==> src/rtl/poly1305_block_feeder_if.sv <==
// Stream and block-channel bundle for poly1305_block_feeder.
// The master modport is the feeder; the slave modport is the surrounding environment.
interface poly1305_block_feeder_if;
    logic         s_valid;
    logic         s_ready;
    logic [127:0] s_data;
    logic [15:0]  s_keep;
    logic         s_last;
    logic         s_is_aad;

    logic         aad_valid;
    logic         aad_ready;
    logic [127:0] aad_data;
    logic [15:0]  aad_keep;

    logic         pld_valid;
    logic         pld_ready;
    logic [127:0] pld_data;
    logic [15:0]  pld_keep;

    logic         len_valid;
    logic         len_ready;
    logic [127:0] len_block;

    modport master (
        input  s_valid, s_data, s_keep, s_last, s_is_aad,
        input  aad_ready, pld_ready, len_ready,
        output s_ready,
        output aad_valid, aad_data, aad_keep,
        output pld_valid, pld_data, pld_keep,
        output len_valid, len_block
    );

    modport slave (
        output s_valid, s_data, s_keep, s_last, s_is_aad,
        output aad_ready, pld_ready, len_ready,
        input  s_ready,
        input  aad_valid, aad_data, aad_keep,
        input  pld_valid, pld_data, pld_keep,
        input  len_valid, len_block
    );
endinterface

==> src/rtl/poly1305_block_feeder.sv <==
// Pads AAD/payload byte streams to 16-byte Poly1305 blocks and emits the final length block.
// Defining FEEDER_CHECK_EN enables beat protocol checks with a sticky err flag.
module poly1305_block_feeder #(
    parameter int CNT_W = 64
) (
    input  logic                    clk,
    input  logic                    rst_n,
    input  logic                    start,
    poly1305_block_feeder_if.master bus,
    output logic [CNT_W-1:0]        aad_bytes,
    output logic [CNT_W-1:0]        pld_bytes,
    output logic                    busy,
    output logic                    done,
    output logic                    err
);
    typedef enum logic [2:0] {IDLE, AAD, PLD, DRAIN, LEN} state_t;

    state_t       state;
    state_t       state_next;
    logic         accept;
    logic         beat_ok;
    logic         in_aad;
    logic         in_pld;
    logic         has_bytes;
    logic         load_aad;
    logic         load_pld;
    logic         pld_empties;
    logic         len_fire;
    logic         enter_len;
    logic [127:0] padded;
    logic [4:0]   beat_bytes;

    always_comb begin
        padded     = '0;
        beat_bytes = '0;
        for (int i = 0; i < 16; i++) begin
            if (bus.s_keep[i]) begin
                padded[8*i +: 8] = bus.s_data[8*i +: 8];
                beat_bytes       = beat_bytes + 5'd1;
            end
        end
    end

    assign in_aad      = (state == AAD);
    assign in_pld      = (state == PLD);
    assign accept      = bus.s_valid & bus.s_ready;
    assign has_bytes   = |bus.s_keep;
    assign load_aad    = accept & in_aad & beat_ok & has_bytes;
    assign load_pld    = accept & in_pld & beat_ok & has_bytes;
    assign pld_empties = !load_pld & (!bus.pld_valid | bus.pld_ready);
    assign len_fire    = bus.len_valid & bus.len_ready;
    assign enter_len   = (state_next == LEN) & (state != LEN);

`ifdef FEEDER_CHECK_EN
    logic keep_contig;
    logic beat_bad;

    // A contiguous-from-lane-0 mask is 2^k-1, so it shares no bits with itself plus one.
    assign keep_contig = (bus.s_keep & (bus.s_keep + 16'd1)) == 16'd0;
    assign beat_bad    = !keep_contig
                       | (!bus.s_last & (bus.s_keep != 16'hFFFF))
                       | (bus.s_is_aad != in_aad);
    assign beat_ok     = !beat_bad;

    always_ff @(posedge clk or negedge rst_n) begin
        if (!rst_n)                     err <= 1'b0;
        else if (state == IDLE && start) err <= 1'b0;
        else if (accept & beat_bad)      err <= 1'b1;
    end
`else
    logic unused_is_aad;
    assign unused_is_aad = bus.s_is_aad;
    assign beat_ok       = 1'b1;
    assign err           = 1'b0;
`endif

    always_ff @(posedge clk or negedge rst_n) begin
        if (!rst_n) state <= IDLE;
        else        state <= state_next;
    end

    // DRAIN holds off the length block until the final payload block has been taken.
    always_comb begin
        state_next = state;
        unique case (state)
            IDLE:    if (start) state_next = AAD;
            AAD:     if (accept & bus.s_last) state_next = PLD;
            PLD:     if (accept & bus.s_last) state_next = pld_empties ? LEN : DRAIN;
            DRAIN:   if (!bus.pld_valid | bus.pld_ready) state_next = LEN;
            LEN:     if (len_fire) state_next = IDLE;
            default: state_next = IDLE;
        endcase
    end

    always_comb begin
        bus.s_ready = 1'b0;
        unique case (state)
            AAD:     bus.s_ready = !bus.aad_valid | bus.aad_ready;
            PLD:     bus.s_ready = !bus.pld_valid | bus.pld_ready;
            default: bus.s_ready = 1'b0;
        endcase
        busy = (state != IDLE);
    end

    always_ff @(posedge clk or negedge rst_n) begin
        if (!rst_n) begin
            bus.aad_valid <= 1'b0;
            bus.aad_data  <= '0;
            bus.aad_keep  <= '0;
            bus.pld_valid <= 1'b0;
            bus.pld_data  <= '0;
            bus.pld_keep  <= '0;
            bus.len_valid <= 1'b0;
            bus.len_block <= '0;
            aad_bytes     <= '0;
            pld_bytes     <= '0;
            done          <= 1'b0;
        end else begin
            done <= len_fire;

            if (state == IDLE && start) begin
                aad_bytes <= '0;
                pld_bytes <= '0;
            end else if (accept & beat_ok & in_aad) begin
                aad_bytes <= aad_bytes + CNT_W'(beat_bytes);
            end else if (accept & beat_ok & in_pld) begin
                pld_bytes <= pld_bytes + CNT_W'(beat_bytes);
            end

            if (load_aad) begin
                bus.aad_valid <= 1'b1;
                bus.aad_data  <= padded;
                bus.aad_keep  <= 16'hFFFF;
            end else if (bus.aad_ready) begin
                bus.aad_valid <= 1'b0;
            end

            if (load_pld) begin
                bus.pld_valid <= 1'b1;
                bus.pld_data  <= padded;
                bus.pld_keep  <= 16'hFFFF;
            end else if (bus.pld_ready) begin
                bus.pld_valid <= 1'b0;
            end

            if (enter_len) begin
                bus.len_valid <= 1'b1;
                bus.len_block <= {64'(pld_bytes), 64'(aad_bytes)};
            end else if (bus.len_ready) begin
                bus.len_valid <= 1'b0;
            end
        end
    end
endmodule

==> src/flat_wrapper.sv <==
// flat-port wrapper written by rule: the top's interface ports become plain ports
module poly1305_block_feeder_flat 
#(
    parameter int CNT_W = 64
)
  (clk, rst_n, start, aad_bytes, pld_bytes, busy, done, err, bus_s_valid, bus_s_data, bus_s_keep, bus_s_last, bus_s_is_aad, bus_aad_ready, bus_pld_ready, bus_len_ready, bus_s_ready, bus_aad_valid, bus_aad_data, bus_aad_keep, bus_pld_valid, bus_pld_data, bus_pld_keep, bus_len_valid, bus_len_block);
  poly1305_block_feeder_if bus_i ();
  input  logic clk;
  input  logic rst_n;
  input  logic start;
  output logic [CNT_W-1:0] aad_bytes;
  output logic [CNT_W-1:0] pld_bytes;
  output logic busy;
  output logic done;
  output logic err;
  input wire logic [$bits(bus_i.s_valid)-1:0] bus_s_valid;
  input wire logic [$bits(bus_i.s_data)-1:0] bus_s_data;
  input wire logic [$bits(bus_i.s_keep)-1:0] bus_s_keep;
  input wire logic [$bits(bus_i.s_last)-1:0] bus_s_last;
  input wire logic [$bits(bus_i.s_is_aad)-1:0] bus_s_is_aad;
  input wire logic [$bits(bus_i.aad_ready)-1:0] bus_aad_ready;
  input wire logic [$bits(bus_i.pld_ready)-1:0] bus_pld_ready;
  input wire logic [$bits(bus_i.len_ready)-1:0] bus_len_ready;
  output wire logic [$bits(bus_i.s_ready)-1:0] bus_s_ready;
  output wire logic [$bits(bus_i.aad_valid)-1:0] bus_aad_valid;
  output wire logic [$bits(bus_i.aad_data)-1:0] bus_aad_data;
  output wire logic [$bits(bus_i.aad_keep)-1:0] bus_aad_keep;
  output wire logic [$bits(bus_i.pld_valid)-1:0] bus_pld_valid;
  output wire logic [$bits(bus_i.pld_data)-1:0] bus_pld_data;
  output wire logic [$bits(bus_i.pld_keep)-1:0] bus_pld_keep;
  output wire logic [$bits(bus_i.len_valid)-1:0] bus_len_valid;
  output wire logic [$bits(bus_i.len_block)-1:0] bus_len_block;
  assign bus_i.s_valid = bus_s_valid;
  assign bus_i.s_data = bus_s_data;
  assign bus_i.s_keep = bus_s_keep;
  assign bus_i.s_last = bus_s_last;
  assign bus_i.s_is_aad = bus_s_is_aad;
  assign bus_i.aad_ready = bus_aad_ready;
  assign bus_i.pld_ready = bus_pld_ready;
  assign bus_i.len_ready = bus_len_ready;
  assign bus_s_ready = bus_i.s_ready;
  assign bus_aad_valid = bus_i.aad_valid;
  assign bus_aad_data = bus_i.aad_data;
  assign bus_aad_keep = bus_i.aad_keep;
  assign bus_pld_valid = bus_i.pld_valid;
  assign bus_pld_data = bus_i.pld_data;
  assign bus_pld_keep = bus_i.pld_keep;
  assign bus_len_valid = bus_i.len_valid;
  assign bus_len_block = bus_i.len_block;
  poly1305_block_feeder #(.CNT_W(CNT_W)) u_core (.clk(clk), .rst_n(rst_n), .start(start), .bus(bus_i), .aad_bytes(aad_bytes), .pld_bytes(pld_bytes), .busy(busy), .done(done), .err(err));
endmodule
==> config.mk <==
export PLATFORM = asap7
export DESIGN_NAME = poly1305_block_feeder_flat
export DESIGN_NICKNAME = d
export VERILOG_FILES = /design/src/rtl/poly1305_block_feeder_if.sv /design/src/rtl/poly1305_block_feeder.sv /design/src/flat_wrapper.sv
export SDC_FILE = /design/constraint.sdc
export NUM_CORES = 1
export LEC_CHECK = 0
export ABC_CLOCK_PERIOD_IN_PS = 1410
export BUFFER_PORTS_ARGS = -buffer_cell BUFx2_ASAP7_75t_R
export CAP_MARGIN = 20
export CORE_MARGIN = 1
export CORE_UTILIZATION = 45
export CORNER = TC
export DETAILED_ROUTE_END_ITERATION = 16
export MAX_ROUTING_LAYER = M5
export PLACE_DENSITY = 0.76
export SLEW_MARGIN = 0
export SYNTH_ARGS = -nofsm -noshare
export SYNTH_HDL_FRONTEND = slang
export SYNTH_SLANG_ARGS = --single-unit
==> constraint.sdc <==
# times in ps, capacitances in fF
create_clock -name clk -period 1410 [get_ports clk]
set_input_delay 141 -clock clk [delete_from_list [all_inputs] [get_ports clk]]
set_output_delay 141 -clock clk [all_outputs]
set_load 5 [all_outputs]
==> metrics.md, run 1 <==
| Metric | Value |
|---|---|
| Status | finished, final reports clean |
| Drt via density | between 7 and 8 |
| # resized after CTS | 0 |
| Number of nets in the layout | between 4000 and 5000 |
| Place WS | ~180 ps |
| FF-to-FF path depth | 12 |
| Violation count after the first detailed-route iteration | 908 |
| Area share of and/or/nand/nor cells after synthesis | 18.54% |
| Seq/Total Area, Yosys | around half |
| Die X | between 30 and 40 um |
| Final WS setup | roughly 280 ps |
| DR pass1 iterations | 4 |
| Effective utilization at floorplan | between 40% and 50% |
| Largest family of logic cells by synthesized area | compound AO/OA/AOI/OAI gates |
| Final hold violations | 0 |
| Post-route cell area | 481.7 sq um |
| Fmax | 882.3 MHz |
| WS Path Type | in2reg |
| Post-synth top flop | DFFASRHQNx1 |
| Cell area after synthesis | ~400 sq um |
| TritonCTS buffer count | 29 |
| I/O Pins | 704 |
| Largest net degree at the start of global routing | roughly 130 |
| Post-synthesis register bit count | approximately 520 |
| Post-CTS Setup Inserts | 0 |
| Layout area overhead | 19.90% |
| Relative slew slack | under 10% |
| Cell Area, Placed | 468.0 sq um |
| Clock skew | 17.88 ps |
| Final Non-Filler Cells | approximately 4300 |
| CP Launch Type | input port |
| TNS Setup | 0 ps |
| Post-route DRC | 0 |
| Gr usage total | between 15 and 20% |
| Leakage | 348.8 nW |
| Clock root cell | BUFx8 |
| Post-synth ARST share | 100.0% |
| Post-DP HPWL | 7.793 mm |
| Worst slew pin tran | approximately 300 ps |
| Worst EP required | between 1000 and 1500 ps |
| RSZ-0062 raised after global routing | false |
| Core Area | ~890 sq um |
| Hold buffer count at CTS | 0 |
| Peak supply drop | approximately 0.0014 V |
| Final WL | 10.78 mm |
| CP Capture Type | flop |
| Final GP Congestion | approximately 0.7 |
| Crit path capture | u_core.pld_bytes[24] |
| PD cells | between 4000 and 5000 mW/mm^2 |
| Final Cycle Share | around four fifths |
| Vias | 32010 |
| Cells after Synth | between 2000 and 3000 |
| Reg-to-Reg Start | u_core.bus.pld_valid |
| Worst hold path class | in2async |
| Reg2reg end | u_core.bus.len_block[57] |
| Library cells used by synthesis | 49 |
| Post-synthesis compound-gate area fraction | approximately 19% |
| Avg Inst Size Synth | approximately 0.14 sq um |
| Layout cell share with drive strength beyond 1 | between 20% and 30% |
| Area occupied by multi-input gates | 161.4 sq um |
| TritonCTS clock tree | done |
| Worst-path clk slew | 17 ps |
| Ys Warns | 1 |
| Port buffer count | roughly 700 |
| Longest Clk Path Bufs | 3 |
| Worst Setup SP | bus_s_keep[1] |
| Max-cap violations | 0 |
| Antenna Cells | 0 |
| Dpl cells | 4238 |
| Number of global-route vias before repair | between 20000 and 30000 |
| Max Fanout on Critical Path | 50 |
| FP Rows | 110 |
| Die Ht | approximately 32 um |
| First-pass GRT wire length | approximately 16 mm |
| Worst-skew pair later-pin latency | roughly 110 ps |
| Adder-Cell Fraction of Synth Area | less than 1% |
| Max-slew violations | 0 |
| Register cell area after layout | a little under 200 sq um |
| Clock sinks | roughly 520 |
| Setup slack, reg-to-reg | 725 ps |
| Filler instances | 4589 |
| GRT overflow | 0 |
| H-tree depth | 1 |
| Fin crit period | roughly 1100 ps |
| Number of nets still failing antenna checks after routing | 0 |
| WL per Instance | between 2 and 3 um |
| Final setup fails | 0 |
| Full die area | about 0.0010 sq mm |
| XOR/XNOR Fraction of Synth Area | between 1 and 1.5% |
| Critical Path AT | ~1200 ps |
[cell usage after synthesis (4+ instances only)]
master	n	share of area, %
INVx1	566	6.2
DFFASRHQNx1	521	49
AO21x1	450	9.8
AND3x1	317	6.9
BUFx2	213	3.9
OA21x2	174	4.4
OR3x1	147	3.2
OR4x1	103	2.6
OAI21x1	53	1.5
NOR2x1	52	1.1
AND2x2	43	0.94
OR2x2	43	0.94
AOI21x1	35	1.0
OR5x1	30	0.87
NAND2x1	22	0.48
XNOR2x2	21	0.84
OA211x2	18	0.52
MAJx2	14	0.46
NOR3x1	14	0.56
AND4x1	11	0.28
OA31x2	11	0.60
AOI211x1	10	0.44
BUFx3	9	0.20
BUFx6f	8	0.29
AND5x1	7	0.20
FAx1	7	0.36
AO31x2	6	0.35
XOR2x2	6	0.24
AO21x2	5	0.13
XNOR2x1	5	0.22
AO32x1	4	0.12
AOI22x1	4	0.15
BUFx4f	4	0.12
[critical path, cell delays in order]
cell     delay [ps]
BUFx2            53
XNOR2x1          46
XNOR2x2          44
XNOR2x2          34
XNOR2x2          38
FAx1             55
INVx1            22
FAx1             91
INVx1            30
FAx1             62
XOR2x2           52
FAx1            128
OR2x2            49
INVx1            14
FAx1             29
INVx1            23
FAx1             38
OR4x1            45
OA211x2          60
OR2x6            60
OR4x1            52
AOI21x1          14
[per-layer routing]
| layer | wire [um] | share of wire, % | global-route usage, % | vias up |
|---|---|---|---|---|
| M1 | - | - | - | 11320 |
| M2 | 3447 | 32 | 27.89 | 17390 |
| M3 | 5062 | 47 | 24.05 | 2812 |
| M4 | 1716 | 16 | 4.939 | 491 |
| M5 | 555 | 5.1 | 3.377 | 0 |
| M6 | 0 | 0 | - | 0 |
| M7 | 0 | 0 | - | - |
[sequential cells by signal (all words and copies together), names as in the netlist]
name / cells
u_core.bus.aad_data: 128
u_core.bus.len_block: 128
u_core.bus.pld_data: 128
u_core.aad_bytes: 64
u_core.pld_bytes: 64
u_core.state: 3
u_core.bus.aad_keep: 1
u_core.bus.aad_valid: 1
u_core.bus.len_valid: 1
u_core.bus.pld_keep: 1
u_core.bus.pld_valid: 1
u_core.done: 1
[layout make-up]
type / count / area share, %
inverters: 566 / 5.140
tie cells: 522 / 4.740
well taps: 276 / 1.671
repair buffers: 722 / 11.28
multi-input cells: 1633 / 33.52
flip-flops and latches: 521 / 41.00
clock inverters: 10 / 0.2421
clock buffers: 44 / 2.412
[per-stage QoR]
stage / power, mW / hold slack (ps) / util, %
finish: 1.981 / 45.52 / 54.41
global route: 2.041 / 42.02 / 54.41
CTS: 1.983 / 44.57 / 54.31
detailed placement: 1.651 / 56.22 / 52.87
global placement: 1.642 / 57.66 / 52.87
floorplan: 1.409 / 53.90 / -
[where the power goes]
group | switching [mW] | internal [mW] | total (mW)
clock network | 0.159 | 0.177 | 0.336
registers | 0.0493 | 0.567 | 0.617
logic | 0.632 | 0.396 | 1.03
total | 0.841 | 1.14 | 1.98
[layout by cell type (no fill, tap or decap), types with 7 or more instances in the layout]
cell type,synthesis,final
AOI211x1,10,10
BUFx8,0,10
AND5x1,7,7
DFFASRHQNx1,521,521
AND2x2,43,43
BUFx3,9,9
OAI21x1,53,53
OA21x2,174,174
AND3x1,317,317
INVx1,566,566
AND4x1,11,11
OA31x2,11,11
TIEHIx1,1,521
NAND2x1,22,22
BUFx16f,0,26
BUFx2,213,701
OA211x2,18,18
NOR3x1,14,14
AOI21x1,35,35
OR3x1,147,147
AO21x1,450,450
BUFx6f,8,10
OR5x1,30,30
NOR2x1,52,52
FAx1,7,7
OR2x2,43,43
OR4x1,103,103
MAJx2,14,14
BUFx10,0,8
XNOR2x2,21,21
[kinds of logic after synthesis]
family | Yosys count
buffers and inverters | 800
flip-flops | 521
XOR/XNOR | 33
other | 2
AO/OA/AOI/OAI | 780
adder cells (fa/ha/maj) | 21
AND/OR/NAND/NOR | 799
[how the worst min path moves through the flow]
stage / to / slack [ps] / depth (start not counted)
after floorplan: u_core.bus.aad_keep[0] / 54 / 1
after global placement: u_core.bus.aad_keep[0] / 58 / 1
after detailed placement: u_core.bus.aad_keep[0] / 56 / 1
after CTS: u_core.bus.len_block[90] / 45 / 1
after global routing: u_core.bus.len_block[90] / 42 / 1
final: u_core.bus.len_block[90] / 46 / 1
No activity file was read; power rests on OpenSTA's default activity.
==> run 2, diff against run 1 <==
--- a/config.mk
+++ b/config.mk
@@ -5,7 +5,8 @@
 export SDC_FILE = /design/constraint.sdc
 export NUM_CORES = 1
 export LEC_CHECK = 0
-export ABC_CLOCK_PERIOD_IN_PS = 1410
+export ABC_AREA = 1
+export ABC_CLOCK_PERIOD_IN_PS = 935
 export BUFFER_PORTS_ARGS = -buffer_cell BUFx2_ASAP7_75t_R
 export CAP_MARGIN = 20
 export CORE_MARGIN = 1
@@ -13,7 +14,7 @@
 export CORNER = TC
 export DETAILED_ROUTE_END_ITERATION = 16
 export MAX_ROUTING_LAYER = M5
-export PLACE_DENSITY = 0.76
+export PLACE_DENSITY = 0.79
 export SLEW_MARGIN = 0
 export SYNTH_ARGS = -nofsm -noshare
 export SYNTH_HDL_FRONTEND = slang
==> constraint.sdc (replaced) <==
# times in ps, capacitances in fF
create_clock -name clk -period 935 [get_ports clk]
set_input_delay 93.5 -clock clk [delete_from_list [all_inputs] [get_ports clk]]
set_output_delay 93.5 -clock clk [all_outputs]
set_load 5 [all_outputs]
==> run 2 against run 1 <==
Against the previous run:
- the run now ends with max-slew violations unresolved
- final cell count rose by 6.8%
- count of clock-buffer cells in the layout is 2 lower
- clock skew is 4.0 ps lower
- flip-flop and latch count unchanged
- synthesized cell count grew 4.3%
- largest cell class unchanged
- via count rose by 2.6%
- register-to-register slack got worse by 430 ps
- cell area grew 4.8%
- setup slack got worse by 240 ps
==> metrics.md, run 2 <==
| Metric | Value |
|---|---|
| Routed wl M4 | 1.800 mm (+4.9%) |
| Regs by FF count | u_core.bus.aad_data: 128 flops, u_core.bus.len_block: 128 flops, u_core.bus.pld_data: 128 flops |
| Die Ht | 32.18 um (+0.96%) |
| TritonCTS buffer count | 28 (-3.4%) |
| Port buffer count | 701 (unchanged) |
| Antenna Cells | 0 (unchanged) |
| Vias | 32840 (+2.6%) |
| Top cell type's share of synthesized area | 48.17% (-0.99 points) |
| Leakage | 382.9 nW (+9.8%) |
| Fin Hold WS | 14.23 ps (-31.29 ps) |
| Avg Inst Size Synth | 0.1329 sq um (-2.2%) |
| Fmax | approximately 1100 MHz |
| Number of global-route vias before repair | 29040 (+3.8%) |
| Worst-path clk slew | 17 ps (about the same) |
| Final hold violations | 0 (unchanged) |
| First-pass GRT wire length | 16.68 mm (+4.7%) |
| Top post-synthesis cells by count | INVx1, DFFASRHQNx1, AO21x1 |
| Crit path largest cell delay | 73 ps (-54 ps) |
| Relative slew slack | -12.45% (-17 points) |
| Seq/Total Area, Yosys | 48.17% (-0.99 points) |
| Filler instances | 4646 (+1.2%) |
| Status | finished with violations |
| CP Launch Type | input port |
| PD cells | 5417 mW/mm^2 (+32%) |
| Final setup fails | 0 (unchanged) |
| DR pass1 iterations | 4 (unchanged) |
| Hold buffer count at CTS | 2 (+2) |
| WS Path Type | in2reg |
| # resized after CTS | 0 (unchanged) |
| Violation count after the first detailed-route iteration | 843 (-7.2%) |
| Cell area after synthesis | 410.0 sq um (+2.1%) |
| Worst slew pin tran | 359.8 ps (+55.97 ps) |
| Ys Warns | 1 (unchanged) |
| Post-route DRC | 0 (unchanged) |
| Worst hold path class | in2async |
| Drt via density | 7.160 (-3.9%) |
| Top layer in use | M5 |
| I/O Pins | 704 (unchanged) |
| Number of nets still failing antenna checks after routing | 0 (unchanged) |
| Commonest non-fill, non-tap cell in the layout | BUFx2 |
| FP Rows | 111 (+0.91%) |
| Effective utilization at floorplan | 45.40% (about the same) |
| Critical Path AT | 980 ps (-231 ps) |
| Commonest cells after routing, fill and taps aside | BUFx2, INVx1, DFFASRHQNx1, TIEHIx1, AO21x1 |
| TritonCTS clock tree | done |
| Cells after Synth | 3084 (+4.3%) |
| TNS Setup | 0 ps (unchanged) |
| Final core utilization | 55.88% (+1.5 points) |
| H-tree depth | 1 (unchanged) |
| Worst-skew pair later-pin latency | 104 ps (-5 ps) |
| WL per Instance | 2.457 um (-2.1%) |
| Core Area | 903.1 sq um (+2.0%) |
| Gr usage total | 16.45% (+0.53 points) |
| Max-slew violations | 33 (+33) |
| Failing checks | max-slew violations |
| WL M2 | 3.605 mm (+4.6%) |
| Final GP Congestion | 0.7172 (+5.1%) |
| Fin crit period | ~900 ps |
| Number of nets in the layout | 4446 (+7.0%) |
| Post-synthesis register bit count | 521 (unchanged) |
| Layout cell share with drive strength beyond 1 | 25.21% (-2.9 points) |
| Worst path slowest cell | FAx1 |
| RSZ-0062 raised after global routing | false |
| Largest net degree at the start of global routing | 129 (-1.5%) |
| Area contributors post-synth | DFFASRHQNx1, AO21x1, AND3x1 |
| Worst EP required | 1013 ps (-475 ps) |
| Library cells used by synthesis | 44 (-10%) |
| Final Cycle Share | roughly 96% |
| Max Fanout on Critical Path | 6 (-88%) |
| Post-DP HPWL | 8.670 mm (+11%) |
| Full die area | 0.001036 sq mm (+1.9%) |
| CP Capture Type | flop |
| Peak supply drop | 0.002013 V (+40%) |
| Register cell area after layout | 197.5 sq um (unchanged) |
| Die X | 32.18 um (+0.96%) |
| M3 wire length | 5.419 mm (+7.1%) |
| Area occupied by multi-input gates | 171.4 sq um (+6.2%) |
| Final WL | 11.27 mm (+4.5%) |
| Clock skew | 13.86 ps (-4.021 ps) |
| Layout area overhead | 23.08% |
| Clock root cell | BUFx8 |
| Yosys top cell by area | DFFASRHQNx1 |
| Clock sinks | 521 (unchanged) |
| Post-synth top flop | DFFASRHQNx1 |
| Post-synth ARST share | 100.0% (unchanged) |
| Longest Clk Path Bufs | 3 (unchanged) |
| Max-cap violations | 0 (unchanged) |
| Post-CTS Setup Inserts | 0 (unchanged) |
| GRT overflow | 0 (unchanged) |
| Most numerous cell in the Yosys netlist | INVx1 |
## run 2: through the flow
| stage | instances | worst slack (ps) | power [mW] | cell area [sq um] |
|---|---|---|---|---|
| CTS | 4585 | 46.19 | 2.738 | 504.1 |
| finish | 4586 | 33.19 | 2.733 | 504.6 |
| global route | 4586 | 0.8400 | 2.816 | 504.6 |
| detailed placement | 4531 | -64.32 | 2.256 | 491.9 |
| global placement | 4531 | -49.89 | 2.243 | 491.9 |
| floorplan | 3604 | -55.31 | 1.870 | 433.8 |
## run 2: layer usage
layer	global-route usage, %	vias up
M4	4.890	410
M3	25.57	2851
M7	-	-
M5	2.828	0
M2	28.66	17860
M6	-	0
M1	-	11720
## run 2: layout make-up
class | instances | share of cell area (%)
clock inverters | 10 | 0.2109
flip-flops and latches | 521 | 39.14
repair buffers | 839 | 12.81
multi-input cells | 1742 | 33.97
well taps | 278 | 1.607
clock buffers | 42 | 2.196
inverters | 632 | 5.542
tie cells | 522 | 4.525
## run 2: critical path, delay by kind of cell
kind / cells / cell delay (ps)
xor+xnor: 3 / 116
fa+ha+maj: 6 / 300
buf+inv: 9 / 212
simple gates: 8 / 165
compound gates: 4 / 86
## run 2: logic make-up after synthesis
| group | synth area share (%) |
|---|---|
| buffers and inverters | 10.20 |
| and+or+nand+nor | 24.05 |
| xor gates and xnor gates | 0.5903 |
| AOI/OAI and AO/OA | 16.39 |
| DFF | 48.17 |
| adders and majority gates | 0.5726 |
| other | 0.02134 |
## run 2: worst paths after layout
kind                       slack [ps]                        to                  from  cells after the start
min in group clk                   16      u_core.bus.aad_valid         bus_aad_ready                      3
max reg2reg                       298  u_core.bus.len_block[25]       u_core.state[1]                     13
min                                14  u_core.bus.len_block[34]                 rst_n                      2
max                                33      u_core.pld_bytes[19]         bus_s_keep[1]                     30
max in group asynchronous         686  u_core.bus.len_block[51]                 rst_n                      3
min reg2reg                        62      u_core.bus.len_valid  u_core.bus.len_valid                      1
## run 2: report_power, final
part | switching, mW | internal (mW)
sequential | 0.0709 | 0.776
combinational | 0.929 | 0.470
clock | 0.234 | 0.253
==> run 3, diff against run 2 <==
--- a/config.mk
+++ b/config.mk
@@ -9,6 +9,7 @@
 export ABC_CLOCK_PERIOD_IN_PS = 935
 export BUFFER_PORTS_ARGS = -buffer_cell BUFx2_ASAP7_75t_R
 export CAP_MARGIN = 20
+export CORE_ASPECT_RATIO = 0.6
 export CORE_MARGIN = 1
 export CORE_UTILIZATION = 45
 export CORNER = TC
==> run 3 against run 2 <==
Against the previous run:
- the run still ends with max-slew violations unresolved
- critical path type unchanged
- via count up 1.6%
- register-to-register slack worse by 59 ps
- largest power group unchanged
- non-clock buffer count fell by 5
- combinational power about the same
- largest cell class unchanged
- final cell count is 1.5% lower
==> metrics.md, run 3 (same netlist as run 2, synthesis figures left out) <==
| Metric | Value |
|---|---|
| Status | finished with violations |
| Failing checks | max-slew violations |
| Port buffer count | 701 (unchanged) |
| WL M2 | 3.693 mm (+2.4%) |
| FP Rows | 86 (-23%) |
| CP Capture Type | flop |
| Final hold violations | 0 (unchanged) |
| Layout area overhead | 22.24% |
| Dpl cells | 4465 (-1.5%) |
| Max Fanout on Critical Path | 6 (unchanged) |
| Regs by FF count | u_core.bus.aad_data: 128 flops, u_core.bus.len_block: 128 flops, u_core.bus.pld_data: 128 flops |
| Number of global-route vias before repair | 29510 (+1.6%) |
| TritonCTS buffer count | 26 (-7.1%) |
| Violation count after the first detailed-route iteration | 1057 (+25%) |
| Largest net degree at the start of global routing | 129 (unchanged) |
| # resized after CTS | 0 (unchanged) |
| Worst path slowest cell | FAx1 |
| Clock root cell | BUFx8 |
| Die Ht | 25.38 um (-21%) |
| Longest Clk Path Bufs | 3 (unchanged) |
| WS Path Type | in2reg |
| I/O Pins | 704 (unchanged) |
| Core Area | 904.0 sq um (+0.11%) |
| Clock skew | 11.05 ps (-2.808 ps) |
| Worst EP required | 1013 ps (about the same) |
| Peak supply drop | 0.002147 V (+6.7%) |
| Worst-skew pair later-pin latency | 105 ps (about the same) |
| Number of nets still failing antenna checks after routing | 0 (unchanged) |
| H-tree depth | 1 (unchanged) |
| Worst-path clk slew | 18 ps (about the same) |
| Final setup fails | 0 (unchanged) |
| First-pass GRT wire length | 16.90 mm (+1.3%) |
| Drt via density | 7.389 (+3.2%) |
| Post-route DRC | 0 (unchanged) |
| WL per Instance | 2.551 um (+3.8%) |
| Worst path most repeated cell | FAx1 |
| Clock sinks | 521 (unchanged) |
| Final Non-Filler Cells | 4515 (-1.5%) |
| Post-CTS Setup Inserts | 0 (unchanged) |
| Commonest cells after routing, fill and taps aside | BUFx2, INVx1, DFFASRHQNx1, TIEHIx1, AO21x1 |
| Full die area | 0.001040 sq mm (+0.38%) |
| Number of nets in the layout | 4439 (-0.16%) |
| Crit path largest cell delay | 72 ps (about the same) |
| Hold buffer count at CTS | 2 (unchanged) |
| Final GP Congestion | 0.6905 (-3.7%) |
| Final WS setup | 38.14 ps (+4.946 ps) |
| Effective utilization at floorplan | 45.35% (-0.050 points) |
| Reg-to-Reg Start | u_core.state[1] |
| GRT overflow | 0 (unchanged) |
| Layout cell share with drive strength beyond 1 | 25.05% (-0.16 points) |
| Fin crit period | 896.9 ps (-4.947 ps) |
| Critical Path AT | 975 ps (-5 ps) |
| Worst hold path class | in2async |
| Antenna Cells | 0 (unchanged) |
| Post-DP HPWL | 8.803 mm (+1.5%) |
| TritonCTS clock tree | done |
| Pwr Total | 2.707 mW (-0.96%) |
| Place WS | -67.41 ps (-3.089 ps) |
| Relative slew slack | -4.815% (+7.6 points) |
| Die X | 40.97 um (+27%) |
| Gr usage total | 16.73% (+0.28 points) |
| CP Launch Type | input port |
| Final core utilization | 55.43% (-0.44 points) |
| Fmax | 1115 MHz (+0.55%) |
| Final Cycle Share | 95.92% (-0.53 points) |
| Final WL | 11.52 mm (+2.2%) |
| Cell Area, Placed | 489.8 sq um (-0.41%) |
| Post-route cell area | 501.1 sq um (-0.68%) |
| DR pass1 iterations | 4 (unchanged) |
| Worst Setup SP | bus_s_keep[1] |
| Max-slew violations | 51 (+55%) |
| M3 wire length | 5.293 mm (-2.3%) |
| Max-cap violations | 0 (unchanged) |
| Commonest non-fill, non-tap cell in the layout | BUFx2 |
| PD cells | 5402 mW/mm^2 (-0.28%) |
| RSZ-0062 raised after global routing | false |
| Routed wl M4 | 1.744 mm (-3.1%) |
| Vias | 33360 (+1.6%) |
| Worst slew pin tran | 335.4 ps (-24.43 ps) |
| Setup slack, reg-to-reg | 239 ps (-59 ps) |
| Leakage | 378.8 nW (-1.1%) |
## run 3: cell count changes in the layout (fill, tap and decap cells not counted), sizes merged
| cell | before | now |
|---|---|---|
| CKINVDC | 1 | 2 |
| BUF | 881 | 870 |
| INV | 641 | 642 |
## run 3: final timing paths
check | endpoint | cells after the start
max in group asynchronous | u_core.bus.pld_keep[0] | 4
min in group clk | u_core.bus.len_valid | 3
min reg2reg | u_core.bus.len_valid | 1
min | u_core.bus.len_block[97] | 2
max | u_core.pld_bytes[51] | 31
max reg2reg | u_core.bus.len_block[33] | 13
## run 3: where the power goes
part           switching, mW  leakage, nW  internal, mW
logic                  0.931          285         0.473
clock network          0.238         16.2         0.221
registers             0.0691         77.4         0.775
## run 3: final cells by class
| cell class | instances | area, sq um |
|---|---|---|
| flip-flops and latches | 521 | 197.5 |
| tie cells | 522 | 22.83 |
| multi-input cells | 1742 | 171.4 |
| clock buffers | 36 | 9.550 |
| inverters | 632 | 27.96 |
| clock inverters | 12 | 1.633 |
| fillers | 4547 | 402.9 |
| well taps | 216 | 6.299 |
| repair buffers | 834 | 63.98 |
## run 3: layer usage
| metal | track usage (%) | part of all wire (%) |
|---|---|---|
| M3 | 24.68 | 46 |
| M2 | 30.38 | 32 |
| M6 | - | 0 |
| M7 | - | 0 |
| M5 | 4.290 | 6.8 |
| M4 | 4.114 | 15 |
## run 3: worst max-delay path, delay by kind of cell
family                     cells  cell delay (ps)
AOI/OAI and AO/OA              5              125
xor gates and xnor gates       1               39
and+or+nand+nor                8              173
buffers and inverters         11              256
adders and majority gates      6              279
## run 3: per-stage QoR
| stage | TNS [ps] | hold slack (ps) |
|---|---|---|
| after floorplan | -1576 | 59.70 |
| after global placement | -1912 | 61.71 |
| after detailed placement | -3262 | 62.77 |
| after CTS | 0 | 11.01 |
| after global routing | 0 | 9.739 |
| final | 0 | 13.83 |
